**config.mk**
```make
export PLATFORM = asap7
export DESIGN_NAME = full_adder
export DESIGN_NICKNAME = d
export VERILOG_FILES = /design/src/rtl/full_adder.sv
export SDC_FILE = /design/constraint.sdc
export NUM_CORES = 1
export LEC_CHECK = 0
export BUFFER_PORTS_ARGS = -buffer_cell BUFx2_ASAP7_75t_R
export CORE_AREA = 1 1 5.1 5.3
export CORNER = BC
export CTS_CLUSTER_DIAMETER = 30
export DETAILED_ROUTE_END_ITERATION = 6
export DIE_AREA = 0 0 6.1 6.3
export SETUP_SLACK_MARGIN = 15.0
export SLEW_MARGIN = 20
export SYNTH_ARGS = -nofsm -noshare
export SYNTH_HDL_FRONTEND = slang
export SYNTH_SLANG_ARGS = --single-unit
```
**constraint.sdc**
```tcl
# times in ps, capacitances in fF
create_clock -name clk -period 95 [get_ports clk]
set_input_delay 4.75 -clock clk [delete_from_list [all_inputs] [get_ports clk]]
set_output_delay 4.75 -clock clk [all_outputs]
set_load 10 [all_outputs]
```
**src/rtl/full_adder.sv**
```systemverilog
// Ripple-carry full adder of WIDTH bits with an optional one-cycle output register.
// The result is qualified by a valid strobe: registered (REGISTERED=1) or combinational (REGISTERED=0).
module full_adder #(
  parameter int WIDTH      = 1,
  parameter bit REGISTERED = 1'b1
) (
  input  logic             clk,
  input  logic             rst,
  input  logic             in_valid,
  input  logic [WIDTH-1:0] a,
  input  logic [WIDTH-1:0] b,
  input  logic             c,
  output logic [WIDTH-1:0] sum,
  output logic             carry,
  output logic             out_valid
);

  logic [WIDTH-1:0] sum_comb;
  logic             carry_comb;

  // The carry is walked bit by bit through a scalar, so the chain has no
  // self-dependent vector and each step is a textbook 1-bit cell.
  always_comb begin
    logic k;
    sum_comb = '0;
    k        = c;
    for (int i = 0; i < WIDTH; i++) begin
      sum_comb[i] = a[i] ^ b[i] ^ k;
      k           = (a[i] & b[i]) | (a[i] & k) | (b[i] & k);
    end
    carry_comb = k;
  end

  generate
    if (REGISTERED) begin : g_registered
      logic [WIDTH-1:0] sum_q;
      logic             carry_q;
      logic             valid_q;

      // Reset wins over in_valid; without in_valid the data holds and valid drops.
      always_ff @(posedge clk) begin
        if (rst) begin
          sum_q   <= '0;
          carry_q <= 1'b0;
          valid_q <= 1'b0;
        end else if (in_valid) begin
          sum_q   <= sum_comb;
          carry_q <= carry_comb;
          valid_q <= 1'b1;
        end else begin
          valid_q <= 1'b0;
        end
      end

      assign sum       = sum_q;
      assign carry     = carry_q;
      assign out_valid = valid_q;
    end else begin : g_combinational
      assign sum       = sum_comb;
      assign carry     = carry_comb;
      assign out_valid = in_valid & ~rst;
    end
  endgenerate

endmodule

```
==> PnR_summary.wiki <==
{| class="wikitable"
! Metric !! Value
|-
| Fraction of layout instances using a drive strength above 1 || about 72%
|-
| Switching share of total power || between 20 and 30%
|-
| Kind of cell adding the most delay to the critical path || flip-flops
|-
| Total placed cells including tap cells || about 50
|-
| Most used standard cell by instance count after synthesis || DFFHQNx1
|-
| GP Congestion || between 0.4 and 0.5
|-
| Critical path's slowest cell || DFFHQNx1
|-
| Total placed instance area || 3.27 µm²
|-
| Post-synthesis to final-layout area growth || 130%
|-
| Cell accounting for the most synthesized area || DFFHQNx1
|-
| Finished Cell Area || between 4 and 5 µm²
|-
| Number of clock sinks seen by CTS || 3
|-
| Total negative setup slack || 0 ps
|-
| Final wirelength || around 40 µm
|-
| Die height || 6.30 µm
|-
| Routed wire length on M4 || ~3 µm
|-
| Yosys warning count || 1
|-
| Pin count of the biggest net entering global routing || 6
|-
| Worst-margin pin slew || approximately 34 ps
|-
| Critical path endpoint category || output port
|-
| TritonCTS clock tree || done
|-
| Routed length on M2 || 10 µm
|-
| Placement row count || 15
|-
| Final critical-path share of the clock period || around 99%
|-
| Largest stage delay, worst path || slightly below 40 ps
|-
| Number of buffers inserted during clock tree synthesis || 3
|-
| Number of buffers on the longest clock path || 2
|-
| Final antenna diode count || 0
|-
| Area of the die || between 30 and 40 µm²
|-
| Count of distinct cell types in the synthesized netlist || 7
|-
| Number of buffer cells added on primary ports || 8
|-
| GRT overflow || 0
|-
| Dominant register cell in the synthesized netlist || DFFHQNx1
|-
| Critical path buffers and inverters || 2
|-
| Fraction of power consumed by the clock network || between 40% and 50%
|-
| Number of iterations in the first detailed-routing pass || 2
|-
| Tightest slew margin relative to the limit || 89.5%
|-
| Worst vdd ir || just under 7000 µV
|-
| Combinational fraction of design power || between 20% and 30%
|-
| Status || complete, no violations
|-
| Cell types with the largest area share after synthesis || DFFHQNx1, OA211x2, FAx1
|-
| Iteration-0 DRC Markers || 10
|-
| Leading cell types by count after synthesis || DFFHQNx1, INVx1, INVx2, NAND2x1, OA211x2
|-
| Worst slack on hold paths || approximately 6.2 ps
|-
| Seq/Total Area, Yosys || 49.2%
|-
| Setup violation total in the final timing report || 0
|-
| Number of endpoints with negative hold slack in the final report || 0
|-
| RSZ-0062 raised after global routing || true
|-
| Fraction of registers with async set or reset after synthesis || 0%
|-
| Count of state elements after synthesis || 3
|-
| Fillers || between 90 and 100
|-
| Required time of the worst setup path || 90 ps
|-
| Critical path launch point type || register
|-
| Synth Instances || 13
|-
| Net switching power of the design || slightly above 0.05 mW
|-
| Total via count after detailed routing || around 170
|-
| Highest attainable clock frequency || roughly 11000 MHz
|-
| Number of remaining DRC errors || 0
|-
| Synth top area share || approximately half
|-
| Post-layout util || 25.0%
|-
| Worst Clk Skew || 0 ps
|-
| Total GRT Usage || 1.63%
|-
| Number of global-route vias before repair || 192
|-
| CP arrival || around 90 ps
|-
| Worst setup margin || ~0.5 ps
|-
| Die outline width || 6.10 µm
|-
| Finished Layout Cells || between 50 and 60
|-
| Synthesized cell area || ~1.8 µm²
|-
| Number of maximum-capacitance constraint violations || 0
|-
| PwrDens || 44000 nW/µm²
|-
| CTS clock-pin slew for the worst setup and hold paths || around 7.3 ps
|-
| Average wire per cell in the routed design || approximately 0.68 µm
|-
| Fraction of power consumed by sequential logic || about 30%
|-
| Number of nets in the synthesized netlist || 20
|-
| Initial Utilization || between 10% and 20%
|-
| Global-route wire length before repair || between 60 and 70 µm
|-
| Top fanout value on the critical path || 2
|-
| Placement-stage worst setup slack || -2.95 ps
|-
| Number of nets in the layout || 37
|-
| Final Max Slew Viols || 0
|-
| Ports placed on the boundary || 9
|-
| Type of the most critical hold path || primary input to register
|-
| Leakage power || roughly 2.2 nW
|-
| Cells along the critical path || INVx3, BUFx6f
|-
| Internal || 0.129 mW
|-
| M3 layer wire length in the routed design || around 19 µm
|-
| Post-layout minimum cycle time || 94.5 ps
|-
| Mean cell area of the mapped netlist || between 0.1 and 0.15 µm²
|-
| Category of the most critical setup path || register to output port
|-
| Later-pin clock latency in the skew report || roughly 25 ps
|-
| Total power consumption of the routed design || between 0.15 and 0.2 mW
|-
| DP HPWL || between 30 and 40 µm
|-
| CTS root buf || BUFx2
|-
| Via density || 2.90
|-
| CTS H-Tree Depth || 1
|-
| Antenna violation net count after detailed routing || 0
|-
| Area of the core || 16.4 µm²
|}
## per-layer routing
metal	global-route usage, %	share of wire [%]
M6	0	0
M2	1.74	25
M5	2.18	15
M3	2.69	48
M4	1.72	7.5
M7	0	0
## state kept, by name (all words and copies together), names as in the netlist
| register | flops |
|---|---|
| carry | 1 |
| out_valid | 1 |
| sum | 1 |
## logic make-up (layout without fill, tap and decap cells)
kind of cell / Yosys count / in the layout / share of synthesized area (%)
adders and majority gates: 1 / 1 / 11.5
buffers and inverters: 4 / 20 / 11.5
and+or+nand+nor: 3 / 3 / 14.8
DFF: 3 / 3 / 49.2
AOI/OAI and AO/OA: 2 / 2 / 13.1
## final timing paths
check                          start                  to  slack, ps  cells past startpoint
hold reg to reg     sum$_SDFFE_PP0P_    sum$_SDFFE_PP0P_         66                      3
setup / recovery    sum$_SDFFE_PP0P_                 sum        0.5                      2
hold / removal              in_valid    sum$_SDFFE_PP0P_          6                      2
setup reg to reg  carry$_SDFFE_PP0P_  carry$_SDFFE_PP0P_          8                      3
## cells in the final DEF, fill, tap and decap left out, drive strengths merged
master and instances:
OA211 2, AND2 1, NAND2 2, INV 4, FA 1, DFFHQN 3, BUF 16
## power groups by stage
stage | registers, mW | logic [mW] | clock network (mW)
after detailed placement | 0.0547 | 0.0351 | 0
after CTS | 0.0539 | 0.0466 | 0.0812
after global routing | 0.0539 | 0.0482 | 0.0855
after floorplan | 0.0546 | 0.0235 | 0
final | 0.0539 | 0.0464 | 0.0798
after global placement | 0.0547 | 0.0350 | 0
## cell type report
cell class                      count  area, µm²  share of cell area [%]
Sequential cell                     3      0.875                    21.4
Timing Repair Buffer               12       1.12                    27.4
Inverter                            4      0.233                    5.69
Tap cell                           30      0.875                    21.4
Clock buffer                        4      0.292                    7.12
Multi-Input combinational cell      6      0.700                    17.1
## worst reg2reg max path: stages (launching register included)
cell and delay, ps:
DFFHQNx1 39, INVx3 8, BUFx3 12, OA211x2 18
## timing repair
item,CTS,global route
hold buffers,2,0
gates cloned,0,0
setup endpoints to repair,3,5
hold endpoints to repair,1,0
setup buffers,2,0
gates resized for setup,9,0
Note: power is estimated with default switching activity, not from simulation.
